This design was run with modified .lib files in place of the original ASAP7 PDK's. Gate delays, capacitances and power were changed (see the excerpt below), so these are not the results of the original ASAP7. The PDK's .lef, .gds and wire RC files are unchanged.

**config.mk**
```make
export PLATFORM = asap7
export DESIGN_NAME = tt_um_jleugeri_ttt_scheduler
export DESIGN_NICKNAME = d
export VERILOG_FILES = /design/src/rtl/tt_um_jleugeri_ttt_pkg.sv /design/src/rtl/tt_um_jleugeri_ttt_csr_walker.sv /design/src/rtl/tt_um_jleugeri_ttt_scheduler.sv
export SDC_FILE = /design/constraint.sdc
export NUM_CORES = 1
export LEC_CHECK = 0
export ABC_AREA = 1
export ABC_CLOCK_PERIOD_IN_PS = 285
export BUFFER_PORTS_ARGS = -buffer_cell BUFx3_ASAP7_75t_R
export CORE_AREA = 2 2 7.5 13.1
export CORNER = TC
export CTS_BUF_LIST = BUFx4_ASAP7_75t_R BUFx8_ASAP7_75t_R
export DETAILED_ROUTE_END_ITERATION = 12
export DIE_AREA = 0 0 9.5 15.1
export PLACE_DENSITY = 0.78
export SLEW_MARGIN = 40
export SYNTH_ARGS = -nofsm -noshare
export SYNTH_HDL_FRONTEND = slang
export SYNTH_SLANG_ARGS = --single-unit
export TC_NLDM_LIB_FILES = /design/modified/asap7sc7p5t_AO_RVT_TT_nldm_211120.lib /design/modified/asap7sc7p5t_INVBUF_RVT_TT_nldm_220122.lib /design/modified/asap7sc7p5t_OA_RVT_TT_nldm_211120.lib /design/modified/asap7sc7p5t_SIMPLE_RVT_TT_nldm_211120.lib /design/modified/asap7sc7p5t_SEQ_RVT_TT_nldm_220123.lib
```
**constraint.sdc**
```tcl
# times in ps, capacitances in fF
create_clock -name clk -period 285 [get_ports clk]
set_clock_uncertainty 10 [all_clocks]
set_input_delay 42.75 -clock clk [delete_from_list [all_inputs] [get_ports clk]]
set_output_delay 42.75 -clock clk [all_outputs]
set_load 5 [all_outputs]
```
**src/rtl/tt_um_jleugeri_ttt_pkg.sv**
```systemverilog
// Shared op codes, stage codes and sequencer state encodings for the
// TickTockTokens scheduler.
package tt_um_jleugeri_ttt_pkg;

    typedef enum logic [3:0] {
        OP_NOP         = 4'b0000,
        OP_INPUT       = 4'b0001,
        OP_ADVANCE     = 4'b0010,
        OP_PROG_DUR    = 4'b1000,
        OP_PROG_GTH    = 4'b1001,
        OP_PROG_BTH    = 4'b1010,
        OP_PROG_GW     = 4'b1011,
        OP_PROG_BW     = 4'b1100,
        OP_PROG_INDPTR = 4'b1101,
        OP_PROG_IDX    = 4'b1110
    } op_t;

    typedef enum logic [1:0] {
        STAGE_WAIT     = 2'b00,
        STAGE_UPDATE   = 2'b01,
        STAGE_CHECK    = 2'b10,
        STAGE_TRANSMIT = 2'b11
    } stage_t;

    typedef enum logic [2:0] {
        S_WAIT    = 3'd0,
        S_UPDATE  = 3'd1,
        S_CHECK   = 3'd2,
        S_TX_LO   = 3'd3,
        S_TX_HI   = 3'd4,
        S_TX_END  = 3'd5,
        S_TX_WALK = 3'd6
    } state_t;

    function automatic logic is_prog_op(input logic [3:0] op);
        return op[3];
    endfunction

endpackage

```
**src/rtl/tt_um_jleugeri_ttt_csr_walker.sv**
```systemverilog
// Walks the CSR fan-out of one firing processor: reads indptr[p] and
// indptr[p+1], then issues one connection read per slot in [lo, hi).
module tt_um_jleugeri_ttt_csr_walker
    import tt_um_jleugeri_ttt_pkg::*;
#(
    parameter int PID_W           = 3,
    parameter int CID_W           = 4,
    parameter int NUM_CONNECTIONS = 12
) (
    input  logic             clk,
    input  logic             rst_n,
    input  logic             start,
    input  logic [PID_W-1:0] base_idx,
    input  logic [CID_W-1:0] indptr_data,
    output logic             indptr_rd_en,
    output logic [PID_W-1:0] indptr_addr,
    output logic             conn_rd_en,
    output logic [CID_W-1:0] conn_idx,
    output logic             done
);

    state_t           phase_r;
    logic [CID_W-1:0] lo_r;
    logic [CID_W-1:0] hi_r;
    logic [CID_W-1:0] ptr_r;
    logic [CID_W-1:0] hi_clamp_s;
    logic             empty_s;
    logic             last_conn_s;

    // Clamp the upper pointer so a misprogrammed table never addresses past memory.
    always_comb begin
        if (indptr_data > CID_W'(NUM_CONNECTIONS)) begin
            hi_clamp_s = CID_W'(NUM_CONNECTIONS);
        end else begin
            hi_clamp_s = indptr_data;
        end
        empty_s     = (hi_clamp_s <= lo_r);
        last_conn_s = (ptr_r == (hi_r - CID_W'(1)));
    end

    // Read strobes and the completion pulse decoded from the walk phase.
    always_comb begin
        indptr_rd_en = 1'b0;
        indptr_addr  = {PID_W{1'b0}};
        conn_rd_en   = 1'b0;
        conn_idx     = {CID_W{1'b0}};
        done         = 1'b0;
        case (phase_r)
            S_TX_LO: begin
                indptr_rd_en = 1'b1;
                indptr_addr  = base_idx;
            end
            S_TX_HI: begin
                indptr_rd_en = 1'b1;
                indptr_addr  = base_idx + PID_W'(1);
            end
            S_TX_END: begin
                done = empty_s;
            end
            S_TX_WALK: begin
                conn_rd_en = 1'b1;
                conn_idx   = ptr_r;
                done       = last_conn_s;
            end
            default: begin
                done = 1'b0;
            end
        endcase
    end

    // Walk phase sequencing and pointer registers; S_WAIT doubles as idle.
    always_ff @(posedge clk or negedge rst_n) begin
        if (!rst_n) begin
            phase_r <= S_WAIT;
            lo_r    <= {CID_W{1'b0}};
            hi_r    <= {CID_W{1'b0}};
            ptr_r   <= {CID_W{1'b0}};
        end else begin
            case (phase_r)
                S_TX_LO: begin
                    phase_r <= S_TX_HI;
                end
                S_TX_HI: begin
                    lo_r    <= indptr_data;
                    phase_r <= S_TX_END;
                end
                S_TX_END: begin
                    hi_r    <= hi_clamp_s;
                    ptr_r   <= lo_r;
                    phase_r <= empty_s ? S_WAIT : S_TX_WALK;
                end
                S_TX_WALK: begin
                    ptr_r   <= ptr_r + CID_W'(1);
                    phase_r <= last_conn_s ? S_WAIT : S_TX_WALK;
                end
                default: begin
                    phase_r <= start ? S_TX_LO : S_WAIT;
                end
            endcase
        end
    end

endmodule

```
**src/rtl/tt_um_jleugeri_ttt_scheduler.sv**
```systemverilog
// Stage sequencer for the TickTockTokens core: gates programming/input
// writes in WAIT and runs update, check and token-transmit rounds.
module tt_um_jleugeri_ttt_scheduler
    import tt_um_jleugeri_ttt_pkg::*;
#(
    parameter int NUM_PROCESSORS  = 4,
    parameter int NUM_CONNECTIONS = 12,
    localparam int PID_W = $clog2(NUM_PROCESSORS + 1),
    localparam int CID_W = $clog2(NUM_CONNECTIONS + 1)
) (
    input  logic             clk,
    input  logic             rst_n,
    input  logic [3:0]       instruction,
    output logic             prog_en,
    output logic             ext_input_en,
    output logic [1:0]       stage,
    output logic [PID_W-1:0] proc_idx,
    output logic             proc_update_en,
    output logic             proc_check_en,
    input  logic [1:0]       startstop_in,
    output logic             indptr_rd_en,
    output logic [PID_W-1:0] indptr_addr,
    input  logic [CID_W-1:0] indptr_data,
    output logic             conn_rd_en,
    output logic [CID_W-1:0] conn_idx,
    output logic             out_valid,
    output logic [PID_W-1:0] out_proc,
    output logic [1:0]       out_startstop,
    output logic             round_done
);

    // S_TX_LO marks the whole transmit window; the walker owns the sub-phases.
    state_t           state_r;
    logic [PID_W-1:0] proc_idx_r;
    logic             out_valid_r;
    logic [PID_W-1:0] out_proc_r;
    logic [1:0]       out_ss_r;
    logic             round_done_r;
    logic             last_proc_s;
    logic             fire_s;
    logic             walk_done_s;

    assign last_proc_s = (proc_idx_r == PID_W'(NUM_PROCESSORS - 1));
    assign fire_s      = (state_r == S_CHECK) && (startstop_in != 2'b00);

    tt_um_jleugeri_ttt_csr_walker #(
        .PID_W           (PID_W),
        .CID_W           (CID_W),
        .NUM_CONNECTIONS (NUM_CONNECTIONS)
    ) u_walker (
        .clk          (clk),
        .rst_n        (rst_n),
        .start        (fire_s),
        .base_idx     (proc_idx_r),
        .indptr_data  (indptr_data),
        .indptr_rd_en (indptr_rd_en),
        .indptr_addr  (indptr_addr),
        .conn_rd_en   (conn_rd_en),
        .conn_idx     (conn_idx),
        .done         (walk_done_s)
    );

    // Stage code, per-processor strobes and WAIT-only write gating.
    always_comb begin
        proc_update_en = (state_r == S_UPDATE);
        proc_check_en  = (state_r == S_CHECK);
        prog_en        = (state_r == S_WAIT) && is_prog_op(instruction);
        ext_input_en   = (state_r == S_WAIT) && (instruction == OP_INPUT);
        case (state_r)
            S_WAIT:   stage = STAGE_WAIT;
            S_UPDATE: stage = STAGE_UPDATE;
            S_CHECK:  stage = STAGE_CHECK;
            S_TX_LO, S_TX_HI, S_TX_END, S_TX_WALK: stage = STAGE_TRANSMIT;
            default:  stage = STAGE_WAIT;
        endcase
    end

    assign proc_idx      = proc_idx_r;
    assign out_valid     = out_valid_r;
    assign out_proc      = out_proc_r;
    assign out_startstop = out_ss_r;
    assign round_done    = round_done_r;

    // Round sequencer with registered event and round-completion outputs.
    always_ff @(posedge clk or negedge rst_n) begin
        if (!rst_n) begin
            state_r      <= S_WAIT;
            proc_idx_r   <= {PID_W{1'b0}};
            out_valid_r  <= 1'b0;
            out_proc_r   <= {PID_W{1'b0}};
            out_ss_r     <= 2'b00;
            round_done_r <= 1'b0;
        end else begin
            out_valid_r  <= 1'b0;
            round_done_r <= 1'b0;
            case (state_r)
                S_WAIT: begin
                    if (instruction == OP_ADVANCE) begin
                        state_r    <= S_UPDATE;
                        proc_idx_r <= {PID_W{1'b0}};
                    end else begin
                        state_r <= S_WAIT;
                    end
                end
                S_UPDATE: begin
                    if (last_proc_s) begin
                        state_r    <= S_CHECK;
                        proc_idx_r <= {PID_W{1'b0}};
                    end else begin
                        proc_idx_r <= proc_idx_r + PID_W'(1);
                    end
                end
                S_CHECK: begin
                    if (fire_s) begin
                        out_valid_r <= 1'b1;
                        out_proc_r  <= proc_idx_r;
                        out_ss_r    <= startstop_in;
                        state_r     <= S_TX_LO;
                    end else if (last_proc_s) begin
                        state_r      <= S_WAIT;
                        proc_idx_r   <= {PID_W{1'b0}};
                        round_done_r <= 1'b1;
                    end else begin
                        proc_idx_r <= proc_idx_r + PID_W'(1);
                    end
                end
                S_TX_LO: begin
                    if (walk_done_s && last_proc_s) begin
                        state_r      <= S_WAIT;
                        proc_idx_r   <= {PID_W{1'b0}};
                        round_done_r <= 1'b1;
                    end else if (walk_done_s) begin
                        state_r    <= S_CHECK;
                        proc_idx_r <= proc_idx_r + PID_W'(1);
                    end else begin
                        state_r <= S_TX_LO;
                    end
                end
                default: begin
                    state_r    <= S_WAIT;
                    proc_idx_r <= {PID_W{1'b0}};
                end
            endcase
        end
    end

endmodule

```
**asap7_excerpts/config.mk**
```make
# From asap7/config.mk (excerpt)
# A value set with ?= is a default, which the design's own settings replace.
export DONT_USE_CELLS          = *x1p*_ASAP7* *xp*_ASAP7*
export DONT_USE_CELLS          += SDF* ICG*
export IO_PLACER_H             ?= M4
export IO_PLACER_V             ?= M5
export MIN_ROUTING_LAYER       ?= M2
export MIN_CLK_ROUTING_LAYER   ?= M4
export MAX_ROUTING_LAYER       ?= M7
```
**asap7_excerpts/tech.lef**
```lef
# From asap7/lef/asap7_tech_1x_201209.lef (excerpt)
LAYER M1
  TYPE ROUTING ;
  DIRECTION VERTICAL ;
  PITCH 0.036 ;
  WIDTH 0.018 ;
END M1
LAYER M2
  TYPE ROUTING ;
  DIRECTION HORIZONTAL ;
  WIDTH 0.018 ;
  PITCH 0.045 0.036 ;
END M2
LAYER M3
  TYPE ROUTING ;
  DIRECTION VERTICAL ;
  PITCH 0.036 ;
  WIDTH 0.018 ;
END M3
LAYER M4
  TYPE ROUTING ;
  DIRECTION HORIZONTAL ;
  PITCH 0.048 ;
  WIDTH 0.024 ;
END M4
LAYER M5
  TYPE ROUTING ;
  DIRECTION VERTICAL ;
  PITCH 0.048 ;
  WIDTH 0.024 ;
END M5
LAYER M6
  TYPE ROUTING ;
  DIRECTION HORIZONTAL ;
  PITCH 0.064 ;
  WIDTH 0.032 ;
END M6
LAYER M7
  TYPE ROUTING ;
  DIRECTION VERTICAL ;
  PITCH 0.064 ;
  WIDTH 0.032 ;
  TYPE ROUTING ;
  DIRECTION VERTICAL ;
END M7
# From asap7/lef/asap7sc7p5t_28_R_1x_220121a.lef (excerpt)
SITE asap7sc7p5t
  CLASS CORE ;
  SIZE 0.054 BY 0.270 ;
END asap7sc7p5t
```
**asap7_excerpts/setRC.tcl**
```tcl
# From asap7/setRC.tcl (excerpt)
# kohm/um and fF/um, for estimates until the routed wires are extracted.
set_layer_rc -layer M2 -resistance 4.62311E-02 -capacitance 1.84542E-01
set_layer_rc -layer M3 -resistance 3.63251E-02 -capacitance 1.53955E-01
set_layer_rc -layer M4 -resistance 2.03083E-02 -capacitance 1.89434E-01
set_layer_rc -layer M5 -resistance 1.93005E-02 -capacitance 1.71593E-01
set_layer_rc -layer M6 -resistance 1.18619E-02 -capacitance 1.76146E-01
set_layer_rc -layer M7 -resistance 1.25311E-02 -capacitance 1.47030E-01
set_wire_rc -signal -resistance 3.23151E-02 -capacitance 1.73323E-01
set_wire_rc -clock -resistance 5.13971E-02 -capacitance 1.44549E-01
```
**asap7_excerpts/modified/cells.lib**
```liberty
/* modified .lib (not the original values) */
/* An excerpt, not the whole library; the values are the modified ones that the flow read. It holds,
   for a selection of cell families, the type with the most total area after synthesis of run 1.
   Some cells of the worst setup path after synthesis of run 1 are included. Delay tables are given
   for some arcs of that path, cut to the rows and columns near its slews and loads. Of an arc's
   conditions, only those that set its delay on the path are kept. Further tables are examples, with
   their first few index points only. All files have the units and conditions of the first.
   Everything else is left out. */
/* /design/modified/asap7sc7p5t_AO_RVT_TT_nldm_211120.lib (modified) */
library (asap7sc7p5t_AO_RVT_TT_nldm_211120) {
  delay_model : table_lookup;
  capacitive_load_unit (1,ff);
  leakage_power_unit : "1pW";
  time_unit : "1ps";
  voltage_unit : "1V";
  nom_voltage : 0.7;
  lu_table_template (delay_template_7x7_x1) {
    variable_1 : input_net_transition;
    variable_2 : total_output_net_capacitance;
  }
  cell (AO21x1_ASAP7_75t_R) {
    area : 0.08748;
    leakage_power () {
      value : 83.7198;
    }
    pin (Y) {
      direction : output;
      function : "(A1 * A2) + (B)";
      timing () {
        related_pin : "B";
        timing_sense : positive_unate;
        timing_type : combinational;
        when : "(!A1 * A2)";
        cell_rise (delay_template_7x7_x1) {
          index_1 ("5, 10");
          index_2 ("2.88, 5.76");
          values ( \
            "13.3779, 20.1267", \
            "14.43, 21.1851" \
          );
        }
      }
    }
    pin (A1) {
      direction : input;
      capacitance : 0.572706;
    }
    pin (A2) {
      direction : input;
      capacitance : 0.587121;
    }
    pin (B) {
      direction : input;
      capacitance : 0.587859;
    }
  }
}
/* /design/modified/asap7sc7p5t_INVBUF_RVT_TT_nldm_220122.lib (modified) */
library (asap7sc7p5t_INVBUF_RVT_TT_nldm_211120) {
  lu_table_template (delay_template_7x7_x1) {
    variable_1 : input_net_transition;
    variable_2 : total_output_net_capacitance;
  }
  power_lut_template (power_template_7x7_x1) {
    variable_1 : input_transition_time;
    variable_2 : total_output_net_capacitance;
  }
  cell (BUFx12f_ASAP7_75t_R) {
    area : 0.26244;
    leakage_power () {
      value : 442.014;
    }
    pin (Y) {
      direction : output;
      function : "A";
    }
    pin (A) {
      direction : input;
      capacitance : 3.23317;
    }
  }
  cell (BUFx2_ASAP7_75t_R) {
    area : 0.0729;
    pin (Y) {
      direction : output;
      function : "A";
      timing () {
        related_pin : "A";
        timing_sense : positive_unate;
        timing_type : combinational;
        cell_rise (delay_template_7x7_x1) {
          index_1 ("5, 10, 20");
          index_2 ("1.44, 2.88, 5.76, 11.52");
          values ( \
            "13.8827, 16.6007, 21.4986, 30.8755", \
            "15.3399, 18.0009, 22.9885, 32.3096", \
            "17.9882, 20.6672, 25.5434, 34.8623" \
          );
        }
      }
    }
    pin (A) {
      direction : input;
      capacitance : 0.737305;
    }
  }
  cell (INVx1_ASAP7_75t_R) {
    area : 0.04374;
    leakage_power () {
      value : 35.2996;
    }
    pin (Y) {
      direction : output;
      function : "!A";
      internal_power () {
        related_pin : "A";
        rise_power (power_template_7x7_x1) {
          index_1 ("5, 10, 20");
          index_2 ("0.72, 1.44, 2.88");
          values ( \
            "0.131302, 0.134738, 0.137058", \
            "0.125536, 0.128777, 0.12977", \
            "0.123514, 0.125563, 0.129636" \
          );
        }
      }
    }
    pin (A) {
      direction : input;
      capacitance : 0.818305;
    }
  }
  cell (INVx3_ASAP7_75t_R) {
    area : 0.0729;
    pin (Y) {
      direction : output;
      function : "!A";
      timing () {
        related_pin : "A";
        timing_sense : negative_unate;
        timing_type : combinational;
        cell_rise (delay_template_7x7_x1) {
          index_1 ("40, 80, 160");
          index_2 ("2.88, 5.76, 11.52");
          values ( \
            "17.2533, 23.4364, 32.6242", \
            "23.3278, 31.825, 44.5881", \
            "31.4794, 43.4306, 61.0716" \
          );
        }
      }
    }
    pin (A) {
      direction : input;
      capacitance : 2.33226;
    }
  }
}
/* /design/modified/asap7sc7p5t_OA_RVT_TT_nldm_211120.lib (modified) */
library (asap7sc7p5t_OA_RVT_TT_nldm_211120) {
  lu_table_template (delay_template_7x7_x1) {
    variable_1 : input_net_transition;
    variable_2 : total_output_net_capacitance;
  }
  cell (OA21x2_ASAP7_75t_R) {
    area : 0.10206;
    pin (Y) {
      direction : output;
      function : "(A1 * B) + (A2 * B)";
      timing () {
        related_pin : "A1";
        timing_sense : positive_unate;
        timing_type : combinational;
        cell_rise (delay_template_7x7_x1) {
          index_1 ("10, 20, 40, 80");
          index_2 ("1.44, 2.88");
          values ( \
            "15.3351, 17.8343", \
            "17.5799, 20.0412", \
            "21.3661, 23.8806", \
            "26.5824, 29.1645" \
          );
        }
      }
    }
    pin (A1) {
      direction : input;
      capacitance : 0.54359;
    }
    pin (A2) {
      direction : input;
      capacitance : 0.573193;
    }
    pin (B) {
      direction : input;
      capacitance : 0.561201;
    }
  }
  cell (OAI21x1_ASAP7_75t_R) {
    area : 0.11664;
    leakage_power () {
      value : 119.072;
    }
    pin (Y) {
      direction : output;
      function : "(!A1 * !A2) + (!B)";
    }
    pin (A1) {
      direction : input;
      capacitance : 1.09015;
    }
    pin (A2) {
      direction : input;
      capacitance : 0.933447;
    }
    pin (B) {
      direction : input;
      capacitance : 1.22568;
    }
  }
}
/* /design/modified/asap7sc7p5t_SIMPLE_RVT_TT_nldm_211120.lib (modified) */
library (asap7sc7p5t_SIMPLE_RVT_TT_nldm_211120) {
  lu_table_template (delay_template_7x7_x1) {
    variable_1 : input_net_transition;
    variable_2 : total_output_net_capacitance;
  }
  power_lut_template (power_template_7x7_x1) {
    variable_1 : input_transition_time;
    variable_2 : total_output_net_capacitance;
  }
  cell (AND2x2_ASAP7_75t_R) {
    area : 0.08748;
    leakage_power () {
      value : 148.288;
    }
    pin (Y) {
      direction : output;
      function : "(A * B)";
    }
    pin (A) {
      direction : input;
      capacitance : 0.502659;
    }
    pin (B) {
      direction : input;
      capacitance : 0.547375;
    }
  }
  cell (AND3x1_ASAP7_75t_R) {
    area : 0.08748;
    pin (Y) {
      direction : output;
      function : "(A * B * C)";
      timing () {
        related_pin : "A";
        timing_sense : positive_unate;
        timing_type : combinational;
        cell_rise (delay_template_7x7_x1) {
          index_1 ("10, 20, 40");
          index_2 ("0.72, 1.44");
          values ( \
            "23.199, 27.0287", \
            "26.0651, 29.7847", \
            "30.938, 34.7693" \
          );
        }
      }
    }
    pin (A) {
      direction : input;
      capacitance : 0.613345;
    }
    pin (B) {
      direction : input;
      capacitance : 0.575136;
    }
    pin (C) {
      direction : input;
      capacitance : 0.574382;
    }
  }
  cell (NAND2x1_ASAP7_75t_R) {
    area : 0.08748;
    leakage_power () {
      value : 60.2154;
    }
    pin (Y) {
      direction : output;
      function : "(!A) + (!B)";
      timing () {
        related_pin : "A";
        timing_sense : negative_unate;
        timing_type : combinational;
        cell_rise (delay_template_7x7_x1) {
          index_1 ("5, 10");
          index_2 ("0.72, 1.44");
          values ( \
            "10.4809, 13.4747", \
            "12.2134, 15.3055" \
          );
        }
      }
    }
    pin (A) {
      direction : input;
      capacitance : 0.980281;
    }
    pin (B) {
      direction : input;
      capacitance : 0.980428;
    }
  }
  cell (NOR2x1_ASAP7_75t_R) {
    area : 0.08748;
    leakage_power () {
      value : 54.9821;
    }
    pin (Y) {
      direction : output;
      function : "(!A * !B)";
      timing () {
        related_pin : "A";
        timing_sense : negative_unate;
        timing_type : combinational;
        cell_rise (delay_template_7x7_x1) {
          index_1 ("5, 10");
          index_2 ("0.72, 1.44");
          values ( \
            "7.88173, 10.2644", \
            "9.15863, 11.5601" \
          );
        }
      }
      internal_power () {
        related_pin : "B";
        rise_power (power_template_7x7_x1) {
          index_1 ("5, 10, 20");
          index_2 ("0.72, 1.44");
          values ( \
            "0.390019, 0.397662", \
            "0.377653, 0.389415", \
            "0.369163, 0.375431" \
          );
        }
      }
    }
    pin (A) {
      direction : input;
      capacitance : 1.00136;
    }
    pin (B) {
      direction : input;
      capacitance : 1.01718;
    }
  }
  cell (OR3x1_ASAP7_75t_R) {
    area : 0.08748;
    leakage_power () {
      value : 89.8957;
    }
    pin (Y) {
      direction : output;
      function : "(A) + (B) + (C)";
      timing () {
        related_pin : "A";
        timing_sense : positive_unate;
        timing_type : combinational;
        cell_rise (delay_template_7x7_x1) {
          index_1 ("5, 10, 20");
          index_2 ("0.72, 1.44, 2.88");
          values ( \
            "8.11587, 9.98265, 13.5302", \
            "9.13804, 11.0013, 14.5545", \
            "10.8918, 12.7596, 16.3166" \
          );
        }
      }
    }
    pin (A) {
      direction : input;
      capacitance : 0.67432;
    }
    pin (B) {
      direction : input;
      capacitance : 0.630491;
    }
    pin (C) {
      direction : input;
      capacitance : 0.630817;
    }
  }
  cell (TIEHIx1_ASAP7_75t_R) {
    area : 0.04374;
    leakage_power () {
      value : 0.964516;
    }
    pin (H) {
      direction : output;
      function : "1";
    }
  }
  cell (XNOR2x2_ASAP7_75t_R) {
    area : 0.16038;
    leakage_power () {
      value : 267.287;
    }
    pin (Y) {
      direction : output;
      function : "(A * B) + (!A * !B)";
      timing () {
        related_pin : "A";
        timing_sense : positive_unate;
        timing_type : combinational;
        when : "B";
        cell_rise (delay_template_7x7_x1) {
          index_1 ("5, 10");
          index_2 ("1.44, 2.88");
          values ( \
            "19.8862, 23.2423", \
            "20.9348, 24.2904" \
          );
        }
      }
    }
    pin (A) {
      direction : input;
      capacitance : 1.25472;
    }
    pin (B) {
      direction : input;
      capacitance : 1.21305;
    }
  }
}
/* /design/modified/asap7sc7p5t_SEQ_RVT_TT_nldm_220123.lib (modified) */
library (asap7sc7p5t_SEQ_RVT_TT_nldm_220123) {
  lu_table_template (delay_template_7x7) {
    variable_1 : input_net_transition;
    variable_2 : total_output_net_capacitance;
  }
  power_lut_template (passive_power_template_7x1) {
    variable_1 : input_transition_time;
  }
  cell (DFFASRHQNx1_ASAP7_75t_R) {
    area : 0.37908;
    leakage_power () {
      value : 317.411;
    }
    pin (QN) {
      direction : output;
      function : "IQN";
      timing () {
        related_pin : "CLK";
        timing_sense : non_unate;
        timing_type : rising_edge;
        cell_fall (delay_template_7x7) {
          index_1 ("5, 10");
          index_2 ("5.76, 11.52");
          values ( \
            "86.2905, 109.418", \
            "88.1407, 111.274" \
          );
        }
      }
    }
    pin (CLK) {
      direction : input;
      capacitance : 0.421238;
      internal_power () {
        when : "(!D * !RESETN * !SETN * !QN)";
        rise_power (passive_power_template_7x1) {
          index_1 ("5, 10");
          values ( \
            "0.416542, 0.412008" \
          );
        }
      }
    }
    pin (D) {
      direction : input;
      capacitance : 0.511128;
    }
    pin (RESETN) {
      direction : input;
      capacitance : 0.673209;
    }
    pin (SETN) {
      direction : input;
      capacitance : 0.9823;
    }
    ff (IQN,IQNN) {
      clear : "!SETN";
      clocked_on : "CLK";
      next_state : "!D";
      preset : "!RESETN";
    }
  }
}
```
# results with the modified .lib
Yosys cells after proc, flatten, opt, wreduce, memory -nomap -nowiden

Index checks and enable logic that the tools add are counted.

Logic and storage cells: 77
Register bits after elaboration: 28

Order comparisons: 2
Reductions and logical operators: 12
Mux-type cells: 31
Eq/ne operators: 19
Add/subtract/negate cells: 3

Operator list:

| kind                                                                     | count |
|---|---|
| 3-bit case mux with 4 select lines                                       | 3 |
| 3-bit 2-to-1 mux                                                         | 10 |
| 3-bit == test (second input constant)                                    | 6 |
| 3-bit by 2-bit == test with 1-bit output (second input constant)         | 4 |
| 1-bit 2-to-1 mux                                                         | 9 |
| 4-bit 2-to-1 mux                                                         | 2 |
| 4-bit case mux with 2 select lines                                       | 1 |
| 2-bit case mux with 3 select lines                                       | 1 |
| 3-bit case mux with 2 select lines                                       | 1 |
| 4-bit by 1-bit adder with 4-bit output (second input constant)           | 1 |
| 4-bit by 1-bit == test with 1-bit output (second input constant)         | 1 |
| 4-bit by 2-bit == test with 1-bit output (second input constant)         | 1 |
| 4-bit == test                                                            | 1 |
| 4-bit greater-than comparator (second input constant)                    | 1 |
| 4-bit less-or-equal comparator                                           | 1 |
| 1-bit logical AND                                                        | 4 |
| 2-bit 2-to-1 mux                                                         | 2 |
| 2-bit by 1-bit inequality test with 1-bit output (second input constant) | 2 |
| 1-bit case mux with 2 select lines                                       | 2 |
| 2-bit AND reduction                                                      | 2 |
| 2-bit nonzero test                                                       | 2 |
| 4-bit OR reduction                                                       | 1 |
| 4-bit by 1-bit subtractor with 4-bit output (second input constant)      | 1 |
| 3-bit by 1-bit adder with 3-bit output (second input constant)           | 1 |
| other kinds (7)                                                          | 7 |

Depth between registers and ports, before layout

Gate-level depths: netlist of run 1.

Depth after elaboration: 7
Gate-level depth with buffers: 9

Cells and area by module

A second synthesis of run 1 with hierarchy kept.

Cells, all modules: 205
Area, all modules: 26.696 um^2

By module, submodules not included:

| module                        | sequential area each (um^2) | area each (um^2) | cells each | instances |
|---|---|---|---|---|
| tt_um_jleugeri_ttt_csr_walker | 5.686                       | 15.951           | 125        | 1 |
| tt_um_jleugeri_ttt_scheduler  | 4.549                       | 10.745           | 80         | 1 |

Least setup slack after synthesis of run 1

No wires, ideal clock.

Kind: reg2out
From: register proc_idx_r[0], in the netlist proc_idx[0]
To: output port indptr_addr[2]
Data arrival time: 211.3 ps
Path buffers: 1
Data required time: 232.2 ps
Cell stages (with the launch flop): 6
Path slack: 20.9 ps
Path through: DFFASRHQNx1 INVx3 AND3x1 BUFx2 OA21x2 AO21x1

Longest elaborated chain between the ends: 2

RTL lines:

| what                                   | RTL line                            | RTL |
|---|---|---|
| start: declaration                     | tt_um_jleugeri_ttt_scheduler.sv:34  | `logic [PID_W-1:0] proc_idx_r;` |
| start signal: assignment               | tt_um_jleugeri_ttt_scheduler.sv:88  | `proc_idx_r <= {PID_W{1'b0}};` |
| start signal: assignment               | tt_um_jleugeri_ttt_scheduler.sv:100 | `proc_idx_r <= {PID_W{1'b0}};` |
| start signal: assignment               | tt_um_jleugeri_ttt_scheduler.sv:108 | `proc_idx_r <= {PID_W{1'b0}};` |
| 3-bit by 1-bit adder with 3-bit output | tt_um_jleugeri_ttt_csr_walker.sv:55 | `indptr_addr = base_idx + PID_W'(1);` |
| 3-bit case mux with 2 select lines     | tt_um_jleugeri_ttt_csr_walker.sv:48 | `case (phase_r)` |
| end: declaration                       | tt_um_jleugeri_ttt_scheduler.sv:22  | `output logic [PID_W-1:0] indptr_addr,` |

Every way passes these cells.

Worst setup path in the final report of run 1

From: register proc_idx_r[1], in the netlist proc_idx[1]
To: output port indptr_addr[2]

The elaborated chain is that of the path after synthesis.

The excerpt's cells in the synthesized netlist of run 1

Cells by type:

| cell                          | count | total area (um^2) |
|---|---|---|
| DFFASRHQNx1                   | 27    | 10.235 |
| NOR2x1                        | 28    | 2.449 |
| INVx1                         | 38    | 1.662 |
| AO21x1                        | 18    | 1.575 |
| OR3x1                         | 9     | 0.787 |
| AND2x2                        | 7     | 0.612 |
| NAND2x1                       | 7     | 0.612 |
| AND3x1                        | 5     | 0.437 |
| OAI21x1                       | 3     | 0.350 |
| XNOR2x2                       | 2     | 0.321 |
| OA21x2                        | 3     | 0.306 |
| BUFx12f                       | 1     | 0.262 |
| BUFx2                         | 2     | 0.146 |
| INVx3                         | 1     | 0.073 |
| TIEHIx1                       | 1     | 0.044 |
| types not in the excerpt (22) | 49    | 6.182 |
| all cells                     | 201   | 26.054 |

Cell delays on the worst setup path before layout of run 1

No wires, ideal clock.

Kind: reg2out
Launch clock arrival: 0.0 ps

Arc by arc:

| cell        | timing arc | transitions  | slew at the input (ps) | load capacitance (fF) | cell delay (ps) |
|---|---|---|---|---|---|
| DFFASRHQNx1 | CLK to QN  | rise to fall | 0.0                    | 7.25                  | 90.4 |
| INVx3       | A to Y     | fall to rise | 70.2                   | 6.77                  | 31.9 |
| AND3x1      | A to Y     | rise to rise | 37.3                   | 0.74                  | 30.4 |
| BUFx2       | A to Y     | rise to rise | 13.7                   | 5.50                  | 23.5 |
| OA21x2      | A1 to Y    | rise to rise | 22.5                   | 0.58                  | 16.6 |
| AO21x1      | B to Y     | rise to rise | 6.0                    | 5.00                  | 18.6 |

Data arrival time: 211.3 ps
Data required time: 232.2 ps
Path slack: 20.9 ps

# results with the modified .lib
==> results.py, run 1 <==
metrics = {
    "timing": {
        "timing.final.hold_violations": 0,
        "final_report_setup_violation_count": 0,
        "period_share_pct": 97.4,
        "fmaxAchievable_mhz": 3600,
        "slew_viol_final": 0,
        "max_slew_headroom_at_the_worst_pin_pct": 70.7,
        "worst_hold_slack_ps": 3.37,
        "layout_min_cycle_time_ps": 277,
        "grt_setup_unrepaired": "false",
        "final.setup.tns_ps": 0,
        "timing_worst_slew_pin_value_ps": 93.8,
    },
    "power": {
        "p_leak_nw": 18.3,
        "totalPowerFinal_mw": 0.992,
        "max-vdd-ir-drop_v": 0.0133,
        "power_per_cell_area_nw_per_um2": 29000,
    },
    "route": {
        "routed_wire_length_per_instance_um": 1.51,
        "drt_first_pass_iters": 2,
        "totalWireLength_um": 548,
        "drtAntennaViolNets": 0,
        "drtIter0Drc": 49,
        "drt-vias-per-instance": 5.48,
        "drcViolationCount": 0,
        "routed-via-count": 1984,
    },
    "grt": {
        "total_gr_overflow": 0,
        "pin_count_of_the_biggest_net_entering_global_routing": 28,
        "first_global_vias": 1914,
        "wire_length_of_the_first_global_routing_pass_um": 904,
        "groute.usage.overall_pct": 4.73,
    },
    "synth": {
        "yosys.cell_count.top_type": "INVx1",
        "synth_top_area_share_pct": 39.3,
        "yosys.area.top_type": "DFFASRHQNx1",
        "fraction_of_synthesis_flops_using_an_asynchronous_set_or_reset_pin_pct": 100,
        "syn_inst": 201,
        "ys_flop_type": "DFFASRHQNx1",
        "syn_avg_cell_area_sq_um": 0.130,
        "sequential_element_share_of_the_synthesized_area_pct": 39.3,
        "synthesis.yosys.warnings": 1,
        "netlist-cell-type-count": 37,
        "netlist_area_sq_um": 26.1,
        "synthTopCellsByArea": "DFFASRHQNx1 (39%), NOR2x1 (9.4%), INVx1 (6.4%)",
        "ys_seq_elements": 27,
        "post_synth_most_frequent_cells": "INVx1 (38), NOR2x1 (28), DFFASRHQNx1 (27), AO21x1 (18), AOI21x1 (11)",
    },
    "critical_path": {
        "critPathMaxStageDelay_ps": 77,
        "critical_path_cell_sequence": "INVx2 -> AND3x1 -> OA21x2 -> AO21x1 -> BUFx3",
        "critPathRequiredTime_ps": 232,
        "critPathCaptureType": "output port",
        "worst_setup_path_start_kind": "flip-flop",
        "crit_fanout": 5,
        "worst_path_dominant_cell_family": "flip-flops",
        "critical_path.n_buffers_inverters": 2,
        "path_class": "flip-flop to output port",
        "arrival_ps": 225,
        "cp_slowest_cell": "DFFASRHQNx1",
    },
    "placement": {
        "detailedPlacementHpwl_um": 439,
        "globalplace.congestion": 0.527,
        "port-buffer-count": 36,
    },
    "finish": {
        "final.fill_count": 334,
        "final_net_count": 295,
        "post_route_cells_drive_above_1_share_pct": 32.6,
        "multi_input_area_sq_um": 13.0,
        "antenna_diode_instance_count": 0,
        "synthToLayoutAreaGrowth_pct": 31.3,
        "layout.area.seq_sq_um": 10.2,
    },
    "worst_hold_path": {
        "hold_path.class": "input pin to flip-flop",
    },
    "floorplanning": {
        "die_area_sq_um": 143,
        "coreArea_sq_um": 58.3,
        "io-pin-count": 37,
        "die_h_um": 15.1,
        "rows": 40,
        "die_x_um": 9.50,
        "floorplan.initialDensity_pct": 44.7,
    },
    "cts": {
        "clock_slew_at_the_register_clock_pins_of_the_worst_setup_and_hold_paths_ps": 22,
        "clock-sinks": 27,
        "clock_latency_ps": 44,
        "cts_tree": "done",
        "htree_num_levels": 1,
        "clockBufferDepth": 2,
        "cts.root.buffer_cell": "BUFx4",
        "cts_made_buffers": 3,
    },
    "run_status": {
        "run_status": "finished, final reports clean",
    },
    "job": {
        "max_cap_viol_count": 0,
    },
}
## worst paths after layout
| path | from | end | slack (ps) | depth (start not counted) |
|---|---|---|---|---|
| setup / recovery | proc_idx[1]$_DFFE_PN0P_ | indptr_addr[2] | 8 | 5 |
| hold / removal | indptr_data[2] | u_walker.hi_r[1]$_DFFE_PN0P_ | 3 | 3 |
| setup reg to reg | u_walker.hi_r[1]$_DFFE_PN0P_ | proc_idx[2]$_DFFE_PN0P_ | 31 | 9 |
| hold reg to reg | u_walker.lo_r[0]$_DFFE_PN0P_ | u_walker.ptr_r[0]$_DFFE_PN0P_ | 50 | 1 |
| max in group asynchronous | rst_n | out_startstop[1]$_DFFE_PN0P_ | 222 | 3 |
| min in group asynchronous | rst_n | u_walker.hi_r[1]$_DFFE_PN0P_ | 16 | 3 |
## what timing repair did
| item | 4_1_cts | 5_1_grt |
|---|---|---|
| gates resized for setup | 2 | 1 |
| pin swaps | 0 | 1 |
| endpoints found under the hold margin | 31 | 0 |
| setup buffers | 6 | 2 |
| hold buffers | 6 | 0 |
| gates cloned | 0 | 0 |
| endpoints found under the setup margin | 4 | 4 |
## tightest hold or removal path, cell delays in order
cell,delay (ps)
BUFx3,13
AOI21x1,8
AO21x1,11
## cells in the final DEF (no fill, tap or decap), types with 4 or more instances in the layout
master / count
BUFx3: 49
INVx1: 37
NOR2x1: 28
DFFASRHQNx1: 27
TIEHIx1: 27
AO21x1: 18
AOI21x1: 11
OR3x1: 8
AND2x2: 7
NAND2x1: 7
BUFx2: 6
INVx2: 5
AND3x1: 5
AOI211x1: 5
BUFx4: 4
## cell type report
type	instances	area share, %
Sequential cell	27	29.9
Timing Repair Buffer	55	13.8
Tie cell	27	3.45
Multi-Input combinational cell	123	37.9
Inverter	46	6.86
Tap cell	80	6.82
Clock buffer	4	1.19
## logic make-up after synthesis
group / synth area share (%)
buffers and inverters: 10.8
AND/OR/NAND/NOR: 22.8
AO/OA/AOI/OAI: 24.5
other: 0.168
flip-flops: 39.3
XOR/XNOR: 2.46
## flip-flops by register name, indices dropped and copies added, names as in the netlist
register	flops
out_proc	3
out_startstop	2
out_valid	1
proc_idx	3
round_done	1
state_r	2
u_walker.hi_r	4
u_walker.lo_r	4
u_walker.phase_r	3
u_walker.ptr_r	4
## per-layer routing
layer / routed length [um] / up-vias / global-route usage, %
M7: 0 / - / 0
M6: 0 / 0 / 0
M5: 13 / 0 / 1.19
M4: 48 / 15 / 1.63
M3: 275 / 98 / 9.74
M2: 210 / 1085 / 10.4
M1: - / 786 / -
## power by group
part	leakage [nW]	total, mW	switching (mW)	internal, mW
registers	5.01	0.339	0.0531	0.285
clock network	0.258	0.0597	0.0325	0.0273
logic	13.1	0.594	0.306	0.288
## stage by stage
stage               instance area (sq um)  setup WS [ps]  cells  utilization, %
detailed placement                   32.6           34.4    344            55.9
CTS                                  34.0           1.45    360            58.3
global route                         34.2          0.524    362            58.7
floorplan                            27.2           20.9    227               -
global placement                     32.6           38.5    344            55.9
finish                               34.2           7.54    362            58.7
No activity file was read; power rests on OpenSTA's default activity.
==> run 2: changes to the inputs <==
Settings changed: CELL_PAD_IN_SITES_DETAIL_PLACEMENT set to 1, CELL_PAD_IN_SITES_GLOBAL_PLACEMENT set to 1, PLACE_DENSITY 0.78 to 0.92.
# results with the modified .lib
==> run 2 against run 1 <==
  * Maximum frequency grew 0.33%
  * Die area unchanged
  * Combinational power increased by 1%
  * Critical path depth is 1 higher
  * Global-route usage grew 0.50 points
  * Via count is 1.7% higher
  * Design area stayed put
  * Clock power is essentially flat
  * Sequential cell count is the same
  * Largest cell class unchanged
==> results.py, run 2 (synthesis gave the netlist of run 1 again) <==
metrics = {
    "run_status": {
        "run_status": "finished, final reports clean",
    },
    "floorplanning": {
        "rows": 40,
        "die_x_um": 9.50,
        "die_area_sq_um": 143,
        "floorplan.initialDensity_pct": 44.7,
        "coreArea_sq_um": 58.3,
        "io-pin-count": 37,
        "die_h_um": 15.1,
    },
    "grt": {
        "groute.usage.overall_pct": 5.23,
        "pin_count_of_the_biggest_net_entering_global_routing": 28,
        "wire_length_of_the_first_global_routing_pass_um": 984,
        "total_gr_overflow": 0,
        "first_global_vias": 2006,
    },
    "critical_path": {
        "reg2reg_depth": 9,
        "ff2ff_setup_slack_ps": 27,
        "critPathRequiredTime_ps": 232,
        "r2r_endpoint": "proc_idx[2]$_DFFE_PN0P_",
        "path_class": "flip-flop to output port",
        "worst_setup_path_startpoint": "u_walker.phase_r[0]$_DFF_PN0_",
        "arrival_ps": 224,
        "reg2reg_from": "u_walker.hi_r[1]$_DFFE_PN0P_",
        "crit_fanout": 4,
        "timing.critical_path.to": "indptr_rd_en",
        "worst_setup_path_start_kind": "flip-flop",
        "critPathCaptureType": "output port",
    },
    "finish": {
        "final_net_count": 295,
        "synthToLayoutAreaGrowth_pct": 31.3,
        "final_cell_mix": "BUFx3 (49), INVx1 (37), NOR2x1 (28)",
        "final_area_sq_um": 34.2,
        "count_of_non_filler_cells_in_the_finished_layout": 362,
        "layout_commonest_cell": "BUFx3",
        "antenna_diode_instance_count": 0,
        "post_route_cells_drive_above_1_share_pct": 32.6,
        "reg_top3": "u_walker.hi_r: 4 flops, u_walker.lo_r: 4 flops, u_walker.ptr_r: 4 flops",
        "final_util_pct": 58.7,
    },
    "route": {
        "drcViolationCount": 0,
        "drt_first_pass_iters": 4,
        "drtAntennaViolNets": 0,
        "routed_wire_length_per_instance_um": 1.69,
        "drtIter0Drc": 24,
        "totalWireLength_um": 613,
        "routed-via-count": 2018,
        "drt-vias-per-instance": 5.57,
    },
    "placement": {
        "place_area_sq_um": 32.7,
        "numPlacedInstances": 345,
        "detailedPlacementHpwl_um": 498,
        "port-buffer-count": 36,
        "post-place-ws_ps": 32.5,
        "globalplace.congestion": 0.525,
    },
    "timing": {
        "period_share_pct": 97.0,
        "fmaxAchievable_mhz": 3620,
        "final_report_setup_violation_count": 0,
        "final.setup.tns_ps": 0,
        "grt_setup_unrepaired": "false",
        "timing_worst_slew_pin_value_ps": 91.8,
        "finalWorstSetupSlack_ps": 8.46,
        "worst_hold_slack_ps": 4.62,
        "max_slew_headroom_at_the_worst_pin_pct": 71.3,
        "timing.final.hold_violations": 0,
        "layout_min_cycle_time_ps": 277,
        "slew_viol_final": 0,
    },
    "power": {
        "totalPowerFinal_mw": 0.997,
        "power_per_cell_area_nw_per_um2": 29200,
        "max-vdd-ir-drop_v": 0.0140,
        "p_leak_nw": 18.4,
    },
    "worst_hold_path": {
        "hold_path.class": "input pin to flip-flop",
    },
    "cts": {
        "clockBufferDepth": 2,
        "htree_num_levels": 1,
        "clock-sinks": 27,
        "cts_tree": "done",
        "cts_made_buffers": 3,
        "cts.root.buffer_cell": "BUFx4",
        "clock_latency_ps": 46,
        "clock_slew_at_the_register_clock_pins_of_the_worst_setup_and_hold_paths_ps": 22,
    },
    "job": {
        "max_cap_viol_count": 0,
    },
}
## run 2: cell counts in the layout (fill, tap and decap cells not counted)
No cell type changed its count.
## run 2: repair_timing
action / in CTS / in global routing
gates resized for setup: 2 / 1
setup buffers: 4 / 3
setup endpoints to repair: 3 / 4
hold endpoints to repair: 31 / 0
hold buffers: 6 / 0
pin swaps: 0 / 1
## run 2: metal layers
metal,part of all wire [%],vias up,wire length [um],GRT usage (%)
M1,-,786,-,-
M3,53,96,324,11.1
M7,0,-,0,0
M4,11,14,65,2.17
M5,2.3,0,14,1.49
M2,34,1122,209,10.6
M6,0,0,0,0
## run 2: worst max-delay path, cell delays in order (launching register included)
cell	delay (ps)
DFFASRHQNx1	72
INVx1	18
OR3x2	26
INVx3	12
NOR2x1	13
INVx1	16
BUFx3	21
## run 2: final cells by class
type / count / area [sq um]
Timing Repair Buffer: 55 / 4.72
Fill cell: 478 / 24.1
Multi-Input combinational cell: 123 / 13.0
Inverter: 46 / 2.35
Tie cell: 27 / 1.18
Clock buffer: 4 / 0.408
Tap cell: 80 / 2.33
Sequential cell: 27 / 10.2
## run 2: worst min path at each step
stage	startpoint	slack [ps]	to	depth (start not counted)
after floorplan	rst_n	10	out_proc[0]$_DFFE_PN0P_	0
after CTS	indptr_data[2]	4	u_walker.hi_r[1]$_DFFE_PN0P_	3
final	indptr_data[2]	5	u_walker.hi_r[1]$_DFFE_PN0P_	3
after global placement	rst_n	35	u_walker.ptr_r[1]$_DFFE_PN0P_	1
after detailed placement	rst_n	35	u_walker.ptr_r[1]$_DFFE_PN0P_	1
after global routing	indptr_data[2]	3	u_walker.hi_r[1]$_DFFE_PN0P_	3
## run 2: power breakdown
group | switching [mW] | internal (mW) | leakage [nW]
combinational | 0.314 | 0.286 | 13.1
clock | 0.0327 | 0.0273 | 0.258
sequential | 0.0513 | 0.285 | 5.01
total | 0.398 | 0.599 | 18.4
